`config.mk`:
```
export PLATFORM = ihp-sg13g2
export DESIGN_NAME = add_and_div
export DESIGN_NICKNAME = d
export VERILOG_FILES = /design/src/rtl/add_and_div.sv
export SDC_FILE = /design/constraint.sdc
export NUM_CORES = 1
export LEC_CHECK = 0
export BUFFER_PORTS_ARGS = -buffer_cell sg13g2_buf_2
export CAP_MARGIN = 20
export CORE_AREA = 25 25 190 357
export DETAILED_ROUTE_END_ITERATION = 8
export DIE_AREA = 0 0 215 382
export HOLD_SLACK_MARGIN = 0.1
export PLACE_DENSITY = 0.78
export SLEW_MARGIN = 10
export SYNTH_ARGS = -nofsm -noshare
export SYNTH_HDL_FRONTEND = slang
export SYNTH_SLANG_ARGS = --single-unit
```
`constraint.sdc`:
```
create_clock -name clk -period 7.85 [get_ports clk]
set_clock_uncertainty 0.1 [all_clocks]
set_input_delay 0.785 -clock clk [delete_from_list [all_inputs] [get_ports clk]]
set_output_delay 0.785 -clock clk [all_outputs]
set_load 0.005 [all_outputs]
```
`src/rtl/add_and_div.sv`:
```
// Sequential signed divider computing (inA + inC) / inB, one restoring iteration per clock.
// Optional build macro ADD_AND_DIV_FAST_ZERO_EN: a zero divisor skips CALC and goes straight to FIX.
module add_and_div #(
   parameter int unsigned n = 32
) (
   input  logic         clk,
   input  logic         rst_n,
   input  logic [n-1:0] inA,
   input  logic [n-1:0] inC,
   input  logic [n-1:0] inB,
   input  logic         start,
   output logic [n-1:0] result,
   output logic [n-1:0] remainder,
   output logic         overflow,
   output logic         ready
);

`ifdef ADD_AND_DIV_FAST_ZERO_EN
   localparam bit FastZero = 1'b1;
`else
   localparam bit FastZero = 1'b0;
`endif

   localparam int unsigned CntW = $clog2(n + 2);
   localparam logic [CntW-1:0] CntLoad = CntW'(n + 1);
   localparam logic [CntW-1:0] CntOne  = CntW'(1);

   typedef enum logic [1:0] {
      StIdle,
      StCalc,
      StFix
   } state_e;

   state_e          state_q, state_d;
   logic [CntW-1:0] cnt_q, cnt_d;
   // Dividend magnitude shifts out of the top while quotient bits shift in at the bottom.
   logic [n:0]      quo_q, quo_d;
   logic [n-1:0]    rem_q, rem_d;
   logic [n-1:0]    div_q, div_d;
   logic            neg_quo_q, neg_quo_d;
   logic            neg_rem_q, neg_rem_d;
   logic            div_zero_q, div_zero_d;
   logic [n-1:0]    result_q, result_d;
   logic [n-1:0]    remainder_q, remainder_d;
   logic            overflow_q, overflow_d;

   logic [n:0]      sum;
   logic [n:0]      sum_mag;
   logic [n-1:0]    b_mag;
   logic            b_zero;
   logic [n:0]      rem_shift;
   logic            trial_ok;
   logic [n+1:0]    quo_ext;
   logic [n+1:0]    quo_sgn;
   logic [n-1:0]    rem_sgn;
   logic            quo_range_ok;

   // Operand preparation: the sum is formed at n+1 bits so it never wraps.
   always_comb begin
      sum     = {inA[n-1], inA} + {inC[n-1], inC};
      sum_mag = sum[n] ? -sum : sum;
      b_mag   = inB[n-1] ? -inB : inB;
      b_zero  = (inB == '0);
   end

   // One restoring-division step: shift in a dividend bit, trial-subtract, keep or restore.
   always_comb begin
      rem_shift = {rem_q, quo_q[n]};
      trial_ok  = (rem_shift >= {1'b0, div_q});
   end

   // Sign correction; the quotient needs n+2 bits to hold +2^n and detect overflow.
   always_comb begin
      quo_ext      = {1'b0, quo_q};
      quo_sgn      = neg_quo_q ? -quo_ext : quo_ext;
      rem_sgn      = neg_rem_q ? -rem_q : rem_q;
      quo_range_ok = (quo_sgn[n+1:n-1] == '0) || (quo_sgn[n+1:n-1] == '1);
   end

   always_comb begin
      state_d     = state_q;
      cnt_d       = cnt_q;
      quo_d       = quo_q;
      rem_d       = rem_q;
      div_d       = div_q;
      neg_quo_d   = neg_quo_q;
      neg_rem_d   = neg_rem_q;
      div_zero_d  = div_zero_q;
      result_d    = result_q;
      remainder_d = remainder_q;
      overflow_d  = overflow_q;

      case (state_q)
         StIdle: begin
            if (start) begin
               quo_d      = sum_mag;
               rem_d      = '0;
               div_d      = b_mag;
               neg_quo_d  = sum[n] ^ inB[n-1];
               neg_rem_d  = sum[n];
               div_zero_d = b_zero;
               cnt_d      = CntLoad;
               state_d    = (FastZero && b_zero) ? StFix : StCalc;
            end
         end

         StCalc: begin
            if (trial_ok) begin
               rem_d = n'(rem_shift - {1'b0, div_q});
               quo_d = {quo_q[n-1:0], 1'b1};
            end else begin
               rem_d = rem_shift[n-1:0];
               quo_d = {quo_q[n-1:0], 1'b0};
            end
            cnt_d = cnt_q - CntOne;
            if (cnt_q == CntOne) begin
               state_d = StFix;
            end
         end

         StFix: begin
            if (div_zero_q) begin
               result_d    = '0;
               remainder_d = '0;
               overflow_d  = 1'b1;
            end else begin
               result_d    = quo_sgn[n-1:0];
               remainder_d = rem_sgn;
               overflow_d  = !quo_range_ok;
            end
            cnt_d   = '0;
            state_d = StIdle;
         end

         default: begin
            state_d = StIdle;
         end
      endcase
   end

   always_ff @(posedge clk) begin
      if (!rst_n) begin
         state_q     <= StIdle;
         cnt_q       <= '0;
         quo_q       <= '0;
         rem_q       <= '0;
         div_q       <= '0;
         neg_quo_q   <= 1'b0;
         neg_rem_q   <= 1'b0;
         div_zero_q  <= 1'b0;
         result_q    <= '0;
         remainder_q <= '0;
         overflow_q  <= 1'b0;
      end else begin
         state_q     <= state_d;
         cnt_q       <= cnt_d;
         quo_q       <= quo_d;
         rem_q       <= rem_d;
         div_q       <= div_d;
         neg_quo_q   <= neg_quo_d;
         neg_rem_q   <= neg_rem_d;
         div_zero_q  <= div_zero_d;
         result_q    <= result_d;
         remainder_q <= remainder_d;
         overflow_q  <= overflow_d;
      end
   end

   assign result    = result_q;
   assign remainder = remainder_q;
   assign overflow  = overflow_q;
   assign ready     = (state_q == StIdle);

endmodule

```
`ihp-sg13g2_excerpts/config.mk`:
```
# Some lines of ihp-sg13g2/config.mk
# The design's config.mk overrides what is set with ?=.
export DONT_USE_CELLS += \
sg13g2_lgcp_1 \
sg13g2_sighold \
sg13g2_slgcp_1 \
sg13g2_dfrbp_2
export CORE_MARGIN ?= 17.5
export PLACE_DENSITY ?= 0.65
export MIN_ROUTING_LAYER    ?= Metal2
export MAX_ROUTING_LAYER    ?= Metal5
```
`ihp-sg13g2_excerpts/tech.lef`:
```
# Some lines of ihp-sg13g2/lef/sg13g2_tech.lef
LAYER Metal1
  TYPE ROUTING ;
  DIRECTION HORIZONTAL ;
  PITCH 0.42 ;
  WIDTH 0.16 ;
END Metal1
LAYER Metal2
  TYPE ROUTING ;
  DIRECTION VERTICAL ;
  PITCH 0.48 ;
  WIDTH 0.20 ;
END Metal2
LAYER Metal3
  TYPE ROUTING ;
  DIRECTION HORIZONTAL ;
  PITCH 0.42 ;
  WIDTH 0.20 ;
END Metal3
LAYER Metal4
  TYPE ROUTING ;
  DIRECTION VERTICAL ;
  PITCH 0.48 ;
  WIDTH 0.20 ;
END Metal4
LAYER Metal5
  TYPE ROUTING ;
  DIRECTION HORIZONTAL ;
  PITCH 0.42 ;
  WIDTH 0.20 ;
END Metal5
# Some lines of ihp-sg13g2/lef/sg13g2_stdcell.lef
SITE CoreSite
  CLASS CORE ;
  SIZE 0.48 BY 3.78 ;
END CoreSite
```
`ihp-sg13g2_excerpts/setRC.tcl`:
```
# Some lines of ihp-sg13g2/setRC.tcl
# Resistance in kohm and capacitance in pF, per um of wire. Final timing uses extracted values instead.
set_layer_rc -layer Metal2 -resistance 2.53519E-03 -capacitance 1.69121E-04
set_layer_rc -layer Metal3 -resistance 1.54329E-03 -capacitance 1.82832E-04
set_layer_rc -layer Metal4 -resistance 6.31424E-04 -capacitance 1.66454E-04
set_layer_rc -layer Metal5 -resistance 6.84051E-04 -capacitance 8.57431E-05
set_wire_rc -signal -resistance 2.07259E-03 -capacitance 1.73072E-04
set_wire_rc -clock -resistance 2.48603E-03 -capacitance 1.44812E-04
```
`ihp-sg13g2_excerpts/cells.lib`:
```
/* An excerpt, not the whole library; the values are those that the flow read. Cells: for some kinds
   of gate, the type with the most total area after synthesis (run 1). Some cells of the worst setup
   path after layout (run 1) are included. Some of that path's arcs have their delay table, with
   only the index points near the path's slews and loads. Of an arc's conditions, only those that
   set its delay on the path are kept. The other tables are samples, cut to their first index
   points. Everything else is left out. */
/* ihp-sg13g2/lib/sg13g2_stdcell_typ_1p20V_25C.lib */
library (sg13g2_stdcell_typ_1p20V_25C) {
  delay_model : table_lookup;
  capacitive_load_unit (1,pf);
  leakage_power_unit : "1pW";
  time_unit : "1ns";
  voltage_unit : "1V";
  nom_temperature : 25;
  nom_voltage : 1.2;
  operating_conditions (sg13g2_stdcell_typ_1p20V_25C) {
    process : 1;
    temperature : 25;
    voltage : 1.2;
  }
  power_lut_template (POWER_7x7ds1) {
    variable_1 : input_transition_time;
    variable_2 : total_output_net_capacitance;
  }
  lu_table_template (TIMING_DELAY_7x7ds1) {
    variable_1 : input_net_transition;
    variable_2 : total_output_net_capacitance;
  }
  power_lut_template (passive_POWER_7x1ds1) {
    variable_1 : input_transition_time;
  }
  cell (sg13g2_a21o_1) {
    area : 12.7008;
    pin (X) {
      direction : "output";
      function : "((A1*A2)+B1)";
      timing () {
        related_pin : "B1";
        timing_sense : positive_unate;
        timing_type : combinational;
        when : "(A1 * !A2)";
        cell_fall (TIMING_DELAY_7x7ds1) {
          index_1 ("0.0186, 0.0966");
          index_2 ("0.001, 0.0234, 0.039");
          values ( \
            "0.0901402, 0.154753, 0.190701", \
            "0.12255, 0.187535, 0.223801" \
          );
        }
      }
    }
    pin (A1) {
      direction : "input";
      capacitance : 0.00271758;
    }
    pin (A2) {
      direction : "input";
      capacitance : 0.00280734;
    }
    pin (B1) {
      direction : "input";
      capacitance : 0.00263163;
    }
  }
  cell (sg13g2_a221oi_1) {
    area : 14.5152;
    pin (Y) {
      direction : "output";
      function : "!((A1*A2)+(B1*B2)+C1)";
      timing () {
        related_pin : "B2";
        timing_sense : negative_unate;
        timing_type : combinational;
        when : "(A1 * !A2 * B1 * !C1)";
        cell_rise (TIMING_DELAY_7x7ds1) {
          index_1 ("0.0186, 0.0966");
          index_2 ("0.0234, 0.039");
          values ( \
            "0.3069, 0.444153", \
            "0.33759, 0.475176" \
          );
        }
      }
    }
    pin (A1) {
      direction : "input";
      capacitance : 0.00296655;
    }
    pin (A2) {
      direction : "input";
      capacitance : 0.00300247;
    }
    pin (B1) {
      direction : "input";
      capacitance : 0.00292453;
    }
    pin (B2) {
      direction : "input";
      capacitance : 0.00302059;
    }
    pin (C1) {
      direction : "input";
      capacitance : 0.0028559;
    }
  }
  cell (sg13g2_buf_1) {
    area : 7.2576;
    pin (X) {
      direction : "output";
      function : "A";
      timing () {
        related_pin : "A";
        timing_sense : positive_unate;
        timing_type : combinational;
        cell_rise (TIMING_DELAY_7x7ds1) {
          index_1 ("0.0186, 0.0966, 0.174, 0.3294");
          index_2 ("0.0234, 0.039");
          values ( \
            "0.115315, 0.158891", \
            "0.149228, 0.192875", \
            "0.170779, 0.214343", \
            "0.202704, 0.246186" \
          );
        }
      }
    }
    pin (A) {
      direction : "input";
      capacitance : 0.00226339;
    }
  }
  cell (sg13g2_dfrbpq_1) {
    area : 48.9888;
    cell_leakage_power : 510.516;
    pin (Q) {
      direction : "output";
      function : "IQ";
    }
    pin (CLK) {
      direction : "input";
      capacitance : 0.00276968;
      internal_power () {
        rise_power (passive_POWER_7x1ds1) {
          index_1 ("0.0186, 0.0966, 0.174");
          values ( \
            "0.0110468, 0.0106605, 0.0106869" \
          );
        }
      }
    }
    pin (D) {
      direction : "input";
      capacitance : 0.00141962;
    }
    pin (RESET_B) {
      direction : "input";
      capacitance : 0.00508666;
    }
    ff (IQ,IQN) {
      clear : "RESET_B'";
      clocked_on : "CLK";
      next_state : "D";
    }
  }
  cell (sg13g2_nand4_1) {
    area : 10.8864;
    pin (Y) {
      direction : "output";
      function : "!(A*B*C*D)";
      timing () {
        related_pin : "C";
        timing_sense : negative_unate;
        timing_type : combinational;
        cell_fall (TIMING_DELAY_7x7ds1) {
          index_1 ("0.3294, 0.6408");
          index_2 ("0.0234, 0.039");
          values ( \
            "0.359991, 0.487556", \
            "0.43981, 0.57861" \
          );
        }
      }
    }
    pin (A) {
      direction : "input";
      capacitance : 0.00287103;
    }
    pin (B) {
      direction : "input";
      capacitance : 0.00301034;
    }
    pin (C) {
      direction : "input";
      capacitance : 0.00302907;
    }
    pin (D) {
      direction : "input";
      capacitance : 0.00299934;
    }
  }
  cell (sg13g2_nor2_1) {
    area : 7.2576;
    cell_leakage_power : 82.9235;
    pin (Y) {
      direction : "output";
      function : "!(A+B)";
    }
    pin (A) {
      direction : "input";
      capacitance : 0.00304068;
    }
    pin (B) {
      direction : "input";
      capacitance : 0.00291906;
    }
  }
  cell (sg13g2_nor4_1) {
    area : 10.8864;
    pin (Y) {
      direction : "output";
      function : "!(A+B+C+D)";
      timing () {
        related_pin : "A";
        timing_sense : negative_unate;
        timing_type : combinational;
        cell_rise (TIMING_DELAY_7x7ds1) {
          index_1 ("0.0186, 0.0966");
          index_2 ("0.001, 0.0234");
          values ( \
            "0.11587, 0.382602", \
            "0.141161, 0.408673" \
          );
        }
      }
    }
    pin (A) {
      direction : "input";
      capacitance : 0.00298675;
    }
    pin (B) {
      direction : "input";
      capacitance : 0.003003;
    }
    pin (C) {
      direction : "input";
      capacitance : 0.00297233;
    }
    pin (D) {
      direction : "input";
      capacitance : 0.00283259;
    }
  }
  cell (sg13g2_o21ai_1) {
    area : 9.072;
    pin (Y) {
      direction : "output";
      function : "!((A1+A2)*B1)";
      timing () {
        related_pin : "A1";
        timing_sense : negative_unate;
        timing_type : combinational;
        cell_rise (TIMING_DELAY_7x7ds1) {
          index_1 ("0.0186, 0.0966, 0.174");
          index_2 ("0.0234, 0.039");
          values ( \
            "0.223627, 0.330984", \
            "0.256032, 0.363672", \
            "0.283765, 0.391799" \
          );
        }
      }
      timing () {
        related_pin : "A2";
        timing_sense : negative_unate;
        timing_type : combinational;
        cell_fall (TIMING_DELAY_7x7ds1) {
          index_1 ("0.3294, 0.6408, 1.263");
          index_2 ("0.001, 0.0234");
          values ( \
            "0.0903018, 0.244209", \
            "0.105905, 0.314431", \
            "0.119384, 0.412472" \
          );
        }
      }
    }
    pin (A1) {
      direction : "input";
      capacitance : 0.00337155;
    }
    pin (A2) {
      direction : "input";
      capacitance : 0.0033406;
    }
    pin (B1) {
      direction : "input";
      capacitance : 0.00320963;
    }
  }
  cell (sg13g2_xnor2_1) {
    area : 14.5152;
    cell_leakage_power : 194.767;
    pin (Y) {
      direction : "output";
      function : "!(A^B)";
      internal_power () {
        related_pin : "B";
        rise_power (POWER_7x7ds1) {
          index_1 ("0.0186, 0.0966");
          index_2 ("0.001, 0.0234");
          values ( \
            "0.00795466, 0.0079216", \
            "0.00761747, 0.00777512" \
          );
        }
      }
    }
    pin (A) {
      direction : "input";
      capacitance : 0.00562179;
    }
    pin (B) {
      direction : "input";
      capacitance : 0.00508831;
    }
  }
}
```
Use of the excerpt's cells after synthesis (run 1)
{"cell_type": "dfrbpq_1", "count": 173, "area_um2": 8475.1}
{"cell_type": "xnor2_1", "count": 177, "area_um2": 2569.2}
{"cell_type": "nor2_1", "count": 241, "area_um2": 1749.1}
{"cell_type": "o21ai_1", "count": 169, "area_um2": 1533.2}
{"cell_type": "buf_1", "count": 198, "area_um2": 1437.0}
{"cell_type": "a221oi_1", "count": 34, "area_um2": 493.5}
{"cell_type": "a21o_1", "count": 29, "area_um2": 368.3}
{"cell_type": "nand4_1", "count": 30, "area_um2": 326.6}
{"cell_type": "nor4_1", "count": 17, "area_um2": 185.1}
{"cell_type": "other types (26)", "count": 1010, "area_um2": 9630.8}
{"cell_type": "all cells", "count": 2078, "area_um2": 26767.8}

Worst setup path after layout (run 1), arc by arc
With extracted wires. A load is pins plus wire; the timer also models wire resistance, so a delay can differ from the table's value at that load.
{"block": "layout_launch", "kind": "in2reg", "input_arrival_ns": 0.7850}
{"cell_type": "buf_2", "pins": "A to X", "edge_in_out": "fall to fall", "input_wire_delay_ns": 0.0001, "input_slew_ns": 0.0001, "output_load_pF": 0.0328, "cell_delay_ns": 0.0947}
{"cell_type": "a21o_1", "pins": "B1 to X", "edge_in_out": "fall to fall", "input_wire_delay_ns": 0.0005, "input_slew_ns": 0.0618, "output_load_pF": 0.0185, "cell_delay_ns": 0.1585}
{"cell_type": "a221oi_1", "pins": "B2 to Y", "edge_in_out": "fall to rise", "input_wire_delay_ns": 0.0004, "input_slew_ns": 0.0733, "output_load_pF": 0.0323, "cell_delay_ns": 0.4061}
{"cell_type": "o21ai_1", "pins": "A2 to Y", "edge_in_out": "rise to fall", "input_wire_delay_ns": 0.0007, "input_slew_ns": 0.4521, "output_load_pF": 0.0170, "cell_delay_ns": 0.2213}
{"cell_type": "nand3b_1", "pins": "C to Y", "edge_in_out": "fall to rise", "input_wire_delay_ns": 0.0002, "input_slew_ns": 0.1694, "output_load_pF": 0.0324, "cell_delay_ns": 0.2009}
{"cell_type": "nor2_2", "pins": "A to Y", "edge_in_out": "rise to fall", "input_wire_delay_ns": 0.0003, "input_slew_ns": 0.1652, "output_load_pF": 0.0244, "cell_delay_ns": 0.1182}
{"cell_type": "o21ai_1", "pins": "A1 to Y", "edge_in_out": "fall to rise", "input_wire_delay_ns": 0.0003, "input_slew_ns": 0.0772, "output_load_pF": 0.0320, "cell_delay_ns": 0.3068}
{"cell_type": "nand4_1", "pins": "C to Y", "edge_in_out": "rise to fall", "input_wire_delay_ns": 0.0006, "input_slew_ns": 0.3374, "output_load_pF": 0.0302, "cell_delay_ns": 0.4178}
{"cell_type": "nand4_1", "pins": "A to Y", "edge_in_out": "fall to rise", "input_wire_delay_ns": 0.0004, "input_slew_ns": 0.3742, "output_load_pF": 0.0099, "cell_delay_ns": 0.1432}
{"cell_type": "nand4_1", "pins": "B to Y", "edge_in_out": "rise to fall", "input_wire_delay_ns": 0.0001, "input_slew_ns": 0.1171, "output_load_pF": 0.0190, "cell_delay_ns": 0.2522}
{"cell_type": "nand3_1", "pins": "B to Y", "edge_in_out": "fall to rise", "input_wire_delay_ns": 0.0002, "input_slew_ns": 0.2504, "output_load_pF": 0.0206, "cell_delay_ns": 0.1838}
{"cell_type": "buf_1", "pins": "A to X", "edge_in_out": "rise to rise", "input_wire_delay_ns": 0.0002, "input_slew_ns": 0.1456, "output_load_pF": 0.0346, "cell_delay_ns": 0.1940}
{"cell_type": "buf_1", "pins": "A to X", "edge_in_out": "rise to rise", "input_wire_delay_ns": 0.0004, "input_slew_ns": 0.1468, "output_load_pF": 0.0331, "cell_delay_ns": 0.1902}
{"cell_type": "nor3_1", "pins": "C to Y", "edge_in_out": "rise to fall", "input_wire_delay_ns": 0.0002, "input_slew_ns": 0.1410, "output_load_pF": 0.0052, "cell_delay_ns": 0.0705}
{"cell_type": "nor4_1", "pins": "A to Y", "edge_in_out": "fall to rise", "input_wire_delay_ns": 0.0001, "input_slew_ns": 0.0467, "output_load_pF": 0.0096, "cell_delay_ns": 0.2268}
{"cell_type": "a21o_1", "pins": "A2 to X", "edge_in_out": "rise to rise", "input_wire_delay_ns": 0.0001, "input_slew_ns": 0.2121, "output_load_pF": 0.0038, "cell_delay_ns": 0.1602}
{"cell_type": "nand3_1", "pins": "A to Y", "edge_in_out": "rise to fall", "input_wire_delay_ns": 0.0000, "input_slew_ns": 0.0343, "output_load_pF": 0.0016, "cell_delay_ns": 0.0530}
{"block": "layout_path_end", "t_arrival_ns": 4.1877, "required_time_ns": 7.9155, "slack_ns": 3.7278}

==> impl_results.md, run 1 <==
* Final #Nets at 2,376
* Comb power frac at 16.5%
* Sequential fraction of the synthesis area at 31.7%
* Share of layout cells above drive strength 1 at 9.97%
* Synth top area share at 31.7%
* Die area at 82,100 um2
* Worst Hold Depth at 2
* Skew-Pair Late Insertion Delay at 0.29 ns
* RR Endpoint: rem_q[17]
* Finished Layout Cells at 2,288
* CTS H-tree lvls at 5
* Synthesis Warnings at 1
* Cell area after synthesis at 26,800 um2
* CTS resizes at 0
* Final-report setup violation count at 0
* Core Rows at 87
* Max clock buf depth at 3
* Final WL at 56,400 um
* Clock slew seen by the registers of the worst setup and hold paths at 0.02 ns
* Crit Reg-Reg Startpoint: rem_q[0]
* Buffers on Ports at 164
* Iteration-0 DRC Markers at 767
* Tapcells at 0
* Seq cells post-synth at 173
* HPWL Detailed at 44,900 um
* Peak VDD IR at 0.00272 V
* Drc violations at 0
* Post-route setup TNS at 0 ns
* Reg2Reg Depth at 17
* Antenna violations before repair at 0
* Slew headroom at 82.0%
* Placed cell count at 2,226
* Final critical-path required period at 4.12 ns
* CTS tree: built
* Core Area at 54,000 um2
* Critical Path RT at 7.92 ns
* Switch share at 22.7%
* Drt first pass iters at 5
* Crit path capture type: flip-flop
* Congestion Overflow GR at 0
* Cell leakage power at 1.65 uW
* Hold Path Sink: remainder[29]
* Most frequent cell after synthesis: nor2_1
* Antenna viol nets, final at 0
* Routability cong. at 0.553
* Pin count of the biggest net entering global routing at 17
* Clk pwr share at 41.1%
* Synth cell count leaders: nor2_1 (241), buf_1 (198), nand2_1 (186), xnor2_1 (177), dfrbpq_1 (173)
* Hold crit path type: reg2reg
* Root Driver: buf_16
* Yosys cell types at 35
* Chip Height at 382 um
* Max_cap viols at 0
* Kind of critical path: in2reg
* NetSw at 697 uW
* Worst hold slack at 0.184 ns
* Mean Syn Cell Area at 12.9 um2
* Slew of the pin with the lowest slew margin at 0.452 ns
* Fin. Hold Viols at 0
* Pins over their fanout limit at 1
* Drt wl/cell at 24.6 um
* Post-CTS setup buffers at 0
* Area delta synth->final at 12.3%
* Period utilisation layout at 52.5%
* Number of clock sinks at 173
* IO Count at 165
* Power Internal at 2370 uW
* Post-DP Area at 27,800 um2
* Die W at 215 um
* Final non-filler cell area at 30,100 um2
* Top FF cell, synth: dfrbpq_1
* CTS buffer count at 49
* First-pass GRT wire length at 87,900 um
* Crit path max fanout at 8
* Arr. time, crit path at 4.19 ns
* GRT Resource Usage Total at 8.95%
* Largest area contributor in the netlist: dfrbpq_1
* Cts hold-fix bufs at 0
* Hold_sp: remainder[29]
* Routed vias at 13,900
* Dominant cells by area after synthesis: dfrbpq_1 (32%), xnor2_1 (9.6%), nor2_1 (6.5%), o21ai_1 (5.7%), buf_1 (5.4%)
* Status: finished with violations
* R2r setup slk at 4.45 ns
* Antenna cells at 0
* Crit start category: input pin
* Mapped Cells at 2,078
* Fmax at 0.243 GHz
* RSZ-0062 raised after global routing: false
* Max Slew Vio Count at 0
* Starting Density at 49.6%
* Failing checks: fanout limit
* Portion of total power attributed to sequential cells at 42.5%
* Power density cells at 102 nW/um2
* Vias in the first global route at 13,600
* Vias per cell at 6.06
## kinds of logic after synthesis
| family | synth area share [%] |
|---|---|
| simple gates | 27.6 |
| mux | 0.542 |
| buf+inv | 11.1 |
| compound gates | 16.7 |
| flops | 31.7 |
| xor+xnor | 12.3 |
| other cells | 0.0271 |
## critical path: stages
cell,delay [ns]
buf_2,0.09
a21o_1,0.16
a221oi_1,0.41
o21ai_1,0.22
nand3b_1,0.20
nor2_2,0.12
o21ai_1,0.31
nand4_1,0.42
nand4_1,0.14
nand4_1,0.25
nand3_1,0.18
buf_1,0.19
buf_1,0.19
nor3_1,0.07
nor4_1,0.23
a21o_1,0.16
nand3_1,0.05
## power by group through the flow
| stage | clock network, uW | registers, uW | logic, uW |
|---|---|---|---|
| floorplan | 0 | 1280 | 442 |
| global placement | 0 | 1310 | 484 |
| detailed placement | 0 | 1310 | 494 |
| CTS | 1270 | 1300 | 500 |
| global route | 1310 | 1310 | 563 |
| finish | 1260 | 1300 | 506 |
## how the worst max path moves through the flow
stage	slack, ns	depth (start not counted)	endpoint	from
finish	3.73	17	quo_q[27]	inC[1]
global route	3.40	17	quo_q[27]	inC[1]
CTS	3.82	17	quo_q[27]	inC[1]
detailed placement	3.52	17	quo_q[27]	inC[1]
global placement	3.74	17	quo_q[27]	inC[1]
floorplan	4.44	22	quo_q[32]	inC[1]
## routing by layer
metal,global-route usage [%],vias up,wire length (um)
Metal1,-,7243,-
Metal2,20.9,6246,27700
Metal3,15.2,363,26900
Metal4,0.0679,6,1770
Metal5,0,-,19
## state kept, by name (all words and copies together) (netlist names)
| register | cells |
|---|---|
| remainder | 32 |
| quo_q | 33 |
| div_zero_q | 1 |
| overflow | 1 |
| rem_q | 32 |
| result | 32 |
| neg_rem_q | 1 |
| div_q | 32 |
| state_q | 2 |
| cnt_q | 6 |
| neg_quo_q | 1 |
## per-stage QoR
stage / utilization [%] / total power [uW] / worst slack [ns]
after floorplan: - / 1720 / 4.44
after global placement: 51.5 / 1790 / 3.74
after detailed placement: 51.5 / 1810 / 3.52
after CTS: 55.7 / 3070 / 3.82
after global routing: 55.7 / 3180 / 3.40
final: 55.7 / 3070 / 3.73
## cell type report
| type | instances | area (um2) |
|---|---|---|
| clock inverter | 13 | 70.8 |
| multi-input combinational | 1525 | 15300 |
| tie | 173 | 1260 |
| sequential | 173 | 8480 |
| inverter | 81 | 441 |
| timing repair buffer | 274 | 2290 |
| fill | 3078 | 23900 |
| clock buffer | 49 | 2220 |
## placed cells by master (no fill, tap or decap)
master	synthesis	routed
or4_1	13	13
dfrbpq_1	173	173
nor2b_1	44	44
a22oi_1	96	96
xnor2_1	177	177
nor3_1	67	67
nor2_2	1	1
nor2b_2	2	2
nand3b_1	10	10
and2_1	46	46
nand3_1	50	50
nand4_1	30	30
nor3_2	3	3
nor4_1	17	17
buf_1	198	110
tiehi	1	173
buf_2	72	164
or3_1	20	20
nor2_1	241	241
or2_1	33	33
o21ai_1	169	169
xor2_1	50	50
a21oi_1	115	115
and3_1	12	12
nor4_2	8	8
a221oi_1	34	34
inv_1	81	94
nand2_1	186	186
and4_1	9	9
nand2b_1	54	54
mux2_1	8	8
a21o_1	29	29
nand2_2	1	1
buf_16	0	49
Note: power is estimated with default switching activity, not from simulation.
==> inputs of run 2 (changes only) <==
ABC_AREA = 1   (was default)
CORE_AREA = 25 25 180 336   (was 25 25 190 357)
DIE_AREA = 0 0 205 361   (was 0 0 215 382)
PLACE_DENSITY = 0.79   (was 0.78)
clock period = 4.07 ns   (was 7.85 ns; I/O delays follow)
==> run 2 against run 1 <==
Against the previous run: the run still ends with fanout limit unresolved; critical path depth rose by 15; cell count fell by 1.9%; hold slack improved by 0.015 ns; count of clock-buffer cells in the layout did not move; flip-flop and latch count did not move; largest power group unchanged.
==> impl_results.md, run 2 <==
* Status: finished with violations
* Failing checks: fanout limit
* Biggest register: quo_q
* Fmax at 0.270 GHz
* Routability cong. at 0.527 (-4.8%)
* Tapcells at 0 (unchanged)
* Most frequent cell after synthesis: nand2_1
* CP bufs+invs at 9 (+6)
* Most Used Layer, Global Route: Metal2
* Sequential Area at 8480 um2 (about the same)
* Power density cells at 231 nW/um2 (+130%)
* Chip Height at 361 um (-5.5%)
* Crit start category: input pin
* CTS buffer count at 49 (unchanged)
* Congestion Overflow GR at 0 (unchanged)
* HPWL Detailed at 41,100 um (-8.5%)
* Metal4 layer usage reported by global route at 0.305% (+0.24 points)
* Worst Hold Depth at 2 (unchanged)
* Comb power frac at 22.3% (+5.8 points)
* Fin worst setup slack at 0.368 ns (-3.36 ns)
* Vias in the first global route at 12,100 (-12%)
* Synth cell count leaders: nand2_1 (399), a21oi_1 (227), dfrbpq_1 (173), nor2_1 (157), inv_1 (136)
* Share of layout cells above drive strength 1 at 14.0% (+4.1 points)
* Switch share at 25.6% (+2.9 points)
* Core Area at 47,300 um2 (-12%)
* Mean Syn Cell Area at 12.6 um2 (-2.5%)
* Vias per cell at 5.60 (-7.6%)
* Clock slew seen by the registers of the worst setup and hold paths at 0.02 ns (about the same)
* Crit path max fanout at 4 (-4)
* Top FF cell, synth: dfrbpq_1
* WP depth at 32 (+15)
* CTS H-tree lvls at 5 (unchanged)
* Filler instances at 2,601 (-15%)
* Routed vias at 12,600 (-9.4%)
* Peak VDD IR at 0.00850 V (+210%)
* Commonest non-fill, non-tap cell in the layout: nand2_1
* Max_cap viols at 0 (unchanged)
* Largest area contributor in the netlist: dfrbpq_1
* Iteration-0 DRC Markers at 766 (-0.13%)
* Period utilisation layout at 91.0%
* GRT Resource Usage Total at 8.88% (-0.072 points)
* CTS tree: built
* Arr. time, crit path at 3.76 ns (-0.43 ns)
* Hold crit path type: reg2reg
* Die W at 205 um (-4.7%)
* First-pass GRT wire length at 77,800 um (-12%)
* Portion of total power attributed to sequential cells at 40.6% (-1.9 points)
* Root Driver: buf_16
* CP max stage delay at 0.18 ns (-0.24 ns)
* Synth top area share at 36.2% (+4.5 points)
* Final-report setup violation count at 0 (unchanged)
* Cell leakage power at 1.36 uW (-18%)
* Reg2Reg Depth at 40 (+23)
* Final WL at 49,800 um (-12%)
* Antenna violations before repair at 0 (unchanged)
* Slew of the pin with the lowest slew margin at 0.394 ns (-0.0580 ns)
* Mapped Cells at 1,866 (-10%)
* Multi-input logic area at 12,700 um2 (-17%)
* Most frequent cells in the layout: nand2_1 (398), a21oi_1 (226), tiehi (173), dfrbpq_1 (171), buf_2 (167)
* Metal2 usage at 24.9% (+3.9 points)
* Kind of critical path: in2reg
* Clk pwr share at 37.1% (-4.0 points)
* Dominant cells by area after synthesis: dfrbpq_1 (36%), nand2_1 (12%), a21oi_1 (8.8%), o21ai_1 (5.0%), nor2_1 (4.9%)
* Die area at 74,000 um2 (-9.9%)
* Drt wl/cell at 22.2 um (-9.9%)
* Core Rows at 81 (-6.9%)
* Final #Nets at 2,332 (-1.9%)
* Worst path slowest cell: nand3_1
* Skew-Pair Late Insertion Delay at 0.29 ns (about the same)
* Drt first pass iters at 5 (unchanged)
* Slew headroom at 84.3% (+2.3 points)
* Synthesis Warnings at 1 (unchanged)
* Drc violations at 0 (unchanged)
* Crit path capture type: flip-flop
* Yosys cell types at 34 (-2.9%)
* Metal3 Use GR at 11.7% (-3.5 points)
* Power Internal at 4820 uW (+100%)
* Cts hold-fix bufs at 0 (unchanged)
* Cell area after synthesis at 23,400 um2 (-12%)
* Seq cells post-synth at 173 (unchanged)
* Critical Path RT at 4.13 ns (-3.79 ns)
* Setup slack at placement at -0.0402 ns (-3.56 ns)
* Number of clock sinks at 173 (unchanged)
* Sequential fraction of the synthesis area at 36.2% (+4.5 points)
* Max clock buf depth at 3 (unchanged)
* NetSw at 1660 uW (+140%)
* Max Slew Vio Count at 0 (unchanged)
* Starting Density at 49.5% (-0.058 points)
* Fin. Hold Viols at 0 (unchanged)
* Pins over their fanout limit at 1 (unchanged)
* Antenna cells at 0 (unchanged)
* Area delta synth->final at 19.8%
* CP top delay family: simple AND/OR/NAND/NOR gates
* Buffers on Ports at 164 (unchanged)
* RSZ-0062 raised after global routing: true
* Worst hold slack at 0.199 ns (+0.0151 ns)
* Antenna viol nets, final at 0 (unchanged)
* Max reg flops at 33 (unchanged)
* Final critical-path required period at 3.70 ns
* IO Count at 165 (unchanged)
* Pin count of the biggest net entering global routing at 17 (unchanged)
==> run 2: worst paths after layout <==
check	startpoint	endpoint	slack (ns)
min reg2reg	remainder[9]	remainder[9]	0.20
max	inB[0]	div_zero_q	0.37
max reg2reg	rem_q[1]	remainder[31]	0.40
min	remainder[9]	remainder[9]	0.20
==> run 2: final cells by class <==
| cell class | instances | area share [%] |
|---|---|---|
| inverter | 158 | 3.24 |
| multi-input combinational | 1395 | 45.4 |
| timing repair buffer | 283 | 8.56 |
| clock buffer | 49 | 7.92 |
| tie | 173 | 4.47 |
| sequential | 173 | 30.2 |
| clock inverter | 13 | 0.252 |
==> run 2: cells by family after synthesis <==
family | count (synthesis) | synth area share (%)
flip-flops | 173 | 36.2
AO/OA/AOI/OAI | 415 | 16.7
buffers and inverters | 297 | 9.55
AND/OR/NAND/NOR | 862 | 30.2
other | 1 | 0.0310
XOR/XNOR | 118 | 7.31
==> run 2: power by group through the flow <==
stage | Sequential [uW] | Clock, uW | Combinational, uW
after floorplan | 2580 | 0 | 1200
after global routing | 2650 | 2500 | 1610
after global placement | 2640 | 0 | 1370
after detailed placement | 2650 | 0 | 1410
final | 2630 | 2400 | 1450
after CTS | 2630 | 2430 | 1420
==> run 2: worst min-delay path, stage by stage (launching register included) <==
cell and delay [ns]:
dfrbpq_1 0.17, nand2_1 0.04, a21oi_1 0.05
==> run 2: per-stage QoR <==
stage / instances / power [uW] / setup TNS (ns) / utilization (%) / area [um2]
finish: 2244 / 6490 / 0 / 59.3 / 28100
global route: 2244 / 6760 / -0.0241 / 59.3 / 28100
CTS: 2238 / 6480 / 0 / 59.2 / 28000
detailed placement: 2176 / 4060 / -0.0402 / 54.3 / 25700
global placement: 2176 / 4010 / 0 / 54.3 / 25700
floorplan: 2038 / 3770 / 0 / - / 24700
==> run 2: per-layer routing <==
metal,vias to the layer above,wire [um]
Metal5,-,0
Metal4,0,2540
Metal3,395,18500
Metal2,5444,28800
Metal1,6722,-
==> run 2: repair_timing <==
item,in CTS,in global routing
endpoints found under the setup margin,0,39
gates resized for setup,0,9
setup buffers,0,6
==> inputs of run 3 (changes only) <==
SETUP_SLACK_MARGIN = 0.4   (was default)
==> run 3 against run 2 <==
Against the previous run: the flow finishes with violations (fanout limit, setup timing); total power up 5.6%; first-iteration DRC count up 29%; critical path depth up 14; critical path type is now reg2reg; maximum frequency down 14%; highest routed layer is now Metal5; critical endpoint is now rem_q[1]; register-to-register slack worse by 0.65 ns; design area up 5.9%; non-clock buffer count up 184.
==> impl_results.md, run 3 (same netlist as run 2, synthesis figures left out) <==
* Post-DP Area at 25,700 um2 (unchanged)
* Hold crit path type: reg2reg
* Cell leakage power at 1.28 uW (-5.7%)
* Most frequent cells in the layout: nand2_1 (352), buf_1 (288), a21oi_1 (221), tiehi (173), buf_2 (172)
* Routed vias at 13,800 (+9.6%)
* Commonest non-fill, non-tap cell in the layout: nand2_1
* Final #Nets at 2,516 (+7.9%)
* Drc violations at 0 (unchanged)
* GRT Resource Usage Total at 8.89% (+0.0091 points)
* IO Count at 165 (unchanged)
* Worst Hold Depth at 2 (unchanged)
* Clock slew seen by the registers of the worst setup and hold paths at 0.02 ns (about the same)
* Crit path capture type: flip-flop
* Biggest register: quo_q
* Failing checks: fanout limit, setup timing
* HPWL Detailed at 41,100 um (unchanged)
* Arr. time, crit path at 4.37 ns (+0.61 ns)
* RSZ-0062 raised after global routing: true
* Antenna violations before repair at 0 (unchanged)
* Starting Density at 49.5% (unchanged)
* Worst hold slack at 0.199 ns (+0.0000690 ns)
* Core Rows at 81 (unchanged)
* Slew of the pin with the lowest slew margin at 0.386 ns (-0.00820 ns)
* Fin. Hold Viols at 0 (unchanged)
* Reg2Reg Depth at 46 (+15%)
* Crit start category: flip-flop
* Max clock buf depth at 3 (unchanged)
* Tapcells at 0 (unchanged)
* Antenna cells at 0 (unchanged)
* Die area at 74,000 um2 (unchanged)
* CTS H-tree lvls at 5 (unchanged)
* Period utilisation layout at 106% (+15 points)
* Congestion Overflow GR at 0 (unchanged)
* Vias in the first global route at 12,100 (-0.017%)
* CTS buffer count at 49 (unchanged)
* Share of layout cells above drive strength 1 at 16.4% (+2.4 points)
* Critical Path RT at 4.12 ns (about the same)
* Max reg flops at 33 (unchanged)
* Crit path max fanout at 6 (+2)
* Number of clock sinks at 173 (unchanged)
* CP max stage delay at 0.21 ns (+0.03 ns)
* CTS tree: built
* Die W at 205 um (unchanged)
* Final critical-path required period at 4.32 ns (+0.614 ns)
* Peak VDD IR at 0.00862 V (+1.4%)
* Routability cong. at 0.527 (unchanged)
* Pins over their fanout limit at 1 (unchanged)
* Drt first pass iters at 5 (unchanged)
* Iteration-0 DRC Markers at 986 (+29%)
* First-pass GRT wire length at 77,900 um (about the same)
* Skew-Pair Late Insertion Delay at 0.29 ns (about the same)
* Vias per cell at 5.67 (+1.3%)
* Antenna viol nets, final at 0 (unchanged)
* Root Driver: buf_16
* Final non-filler cell area at 29,700 um2 (+5.9%)
* Chip Height at 361 um (unchanged)
* Core Area at 47,300 um2 (unchanged)
* Status: finished with violations
* Top cell by count, worst path: buf_1
* Max_cap viols at 0 (unchanged)
* Fmax at 0.232 GHz (-14%)
* Fin worst setup slack at -0.246 ns (-0.614 ns)
* Buffers on Ports at 164 (unchanged)
* Slew headroom at 84.6% (+0.33 points)
* Cts hold-fix bufs at 0 (unchanged)
* Drt wl/cell at 22.7 um (+2.2%)
* Kind of critical path: reg2reg
* Final WL at 55,100 um (+11%)
* Worst path slowest cell: dfrbpq_2
* Area delta synth->final at 26.9%
* Pin count of the biggest net entering global routing at 17 (unchanged)
* Max Slew Vio Count at 0 (unchanged)
* Final-report setup violation count at 1 (+1)
* Power density cells at 230 nW/um2 (-0.23%)
[run 3: layout make-up]
| class | count | area (um2) |
|---|---|---|
| fillers | 2493 | 17600 |
| multi-input cells | 1395 | 13000 |
| flip-flops and latches | 173 | 8490 |
| repair buffers | 467 | 3780 |
| clock buffers | 49 | 2220 |
| tie cells | 173 | 1260 |
| inverters | 158 | 920 |
| clock inverters | 13 | 70.8 |
[run 3: final timing paths]
kind                       end  slack [ns]          from
setup / recovery      rem_q[1]       -0.25      rem_q[0]
hold reg to reg   remainder[9]        0.20  remainder[9]
hold / removal    remainder[9]        0.20  remainder[9]
setup reg to reg      rem_q[1]       -0.25      rem_q[0]
[run 3: what timing repair did]
| action | 4_1_cts | 5_1_grt |
|---|---|---|
| hold endpoints to repair | 0 | 0 |
| pin swaps | 3 | 61 |
| setup endpoints to repair | 15 | 81 |
| setup buffers | 3 | 187 |
| cloned | 0 | 0 |
| resized for setup | 5 | 89 |
[run 3: where the power goes]
group	switching [uW]	internal (uW)
clock	656	1750
combinational	1060	743
sequential	113	2520
total	1830	5020
[run 3: per-stage QoR]
stage / setup TNS, ns / utilization, % / setup slack (ns) / cells / power [uW]
2_1_floorplan: 0 / - / 0.849 / 2038 / 3770
3_3_place_gp: 0 / 54.3 / 0.145 / 2176 / 4010
3_5_place_dp: -0.0402 / 54.3 / -0.0402 / 2176 / 4060
4_1_cts: 0 / 59.3 / 0.413 / 2241 / 6480
5_1_grt: -0.407 / 62.8 / -0.407 / 2428 / 7130
6_report: -0.246 / 62.8 / -0.246 / 2428 / 6850
[run 3: worst max-delay path, delay by kind of cell, from the launching register on]
kind                      cells  cell delay [ns]
AOI/OAI and AO/OA             1             0.11
xor gates and xnor gates      1             0.17
buffers and inverters        42             3.37
DFF                           1             0.21
and+or+nand+nor               2             0.21
[run 3: routing by layer]
layer   vias up  global-route usage [%]  part of all wire (%)  wire (um)
Metal5        -                       0                 0.018         10
Metal4       10                   0.281                   8.0       4430
Metal3      600                    11.7                    36      19900
Metal2     6047                    24.9                    56      30800
Metal1     7104                       -                     -          -
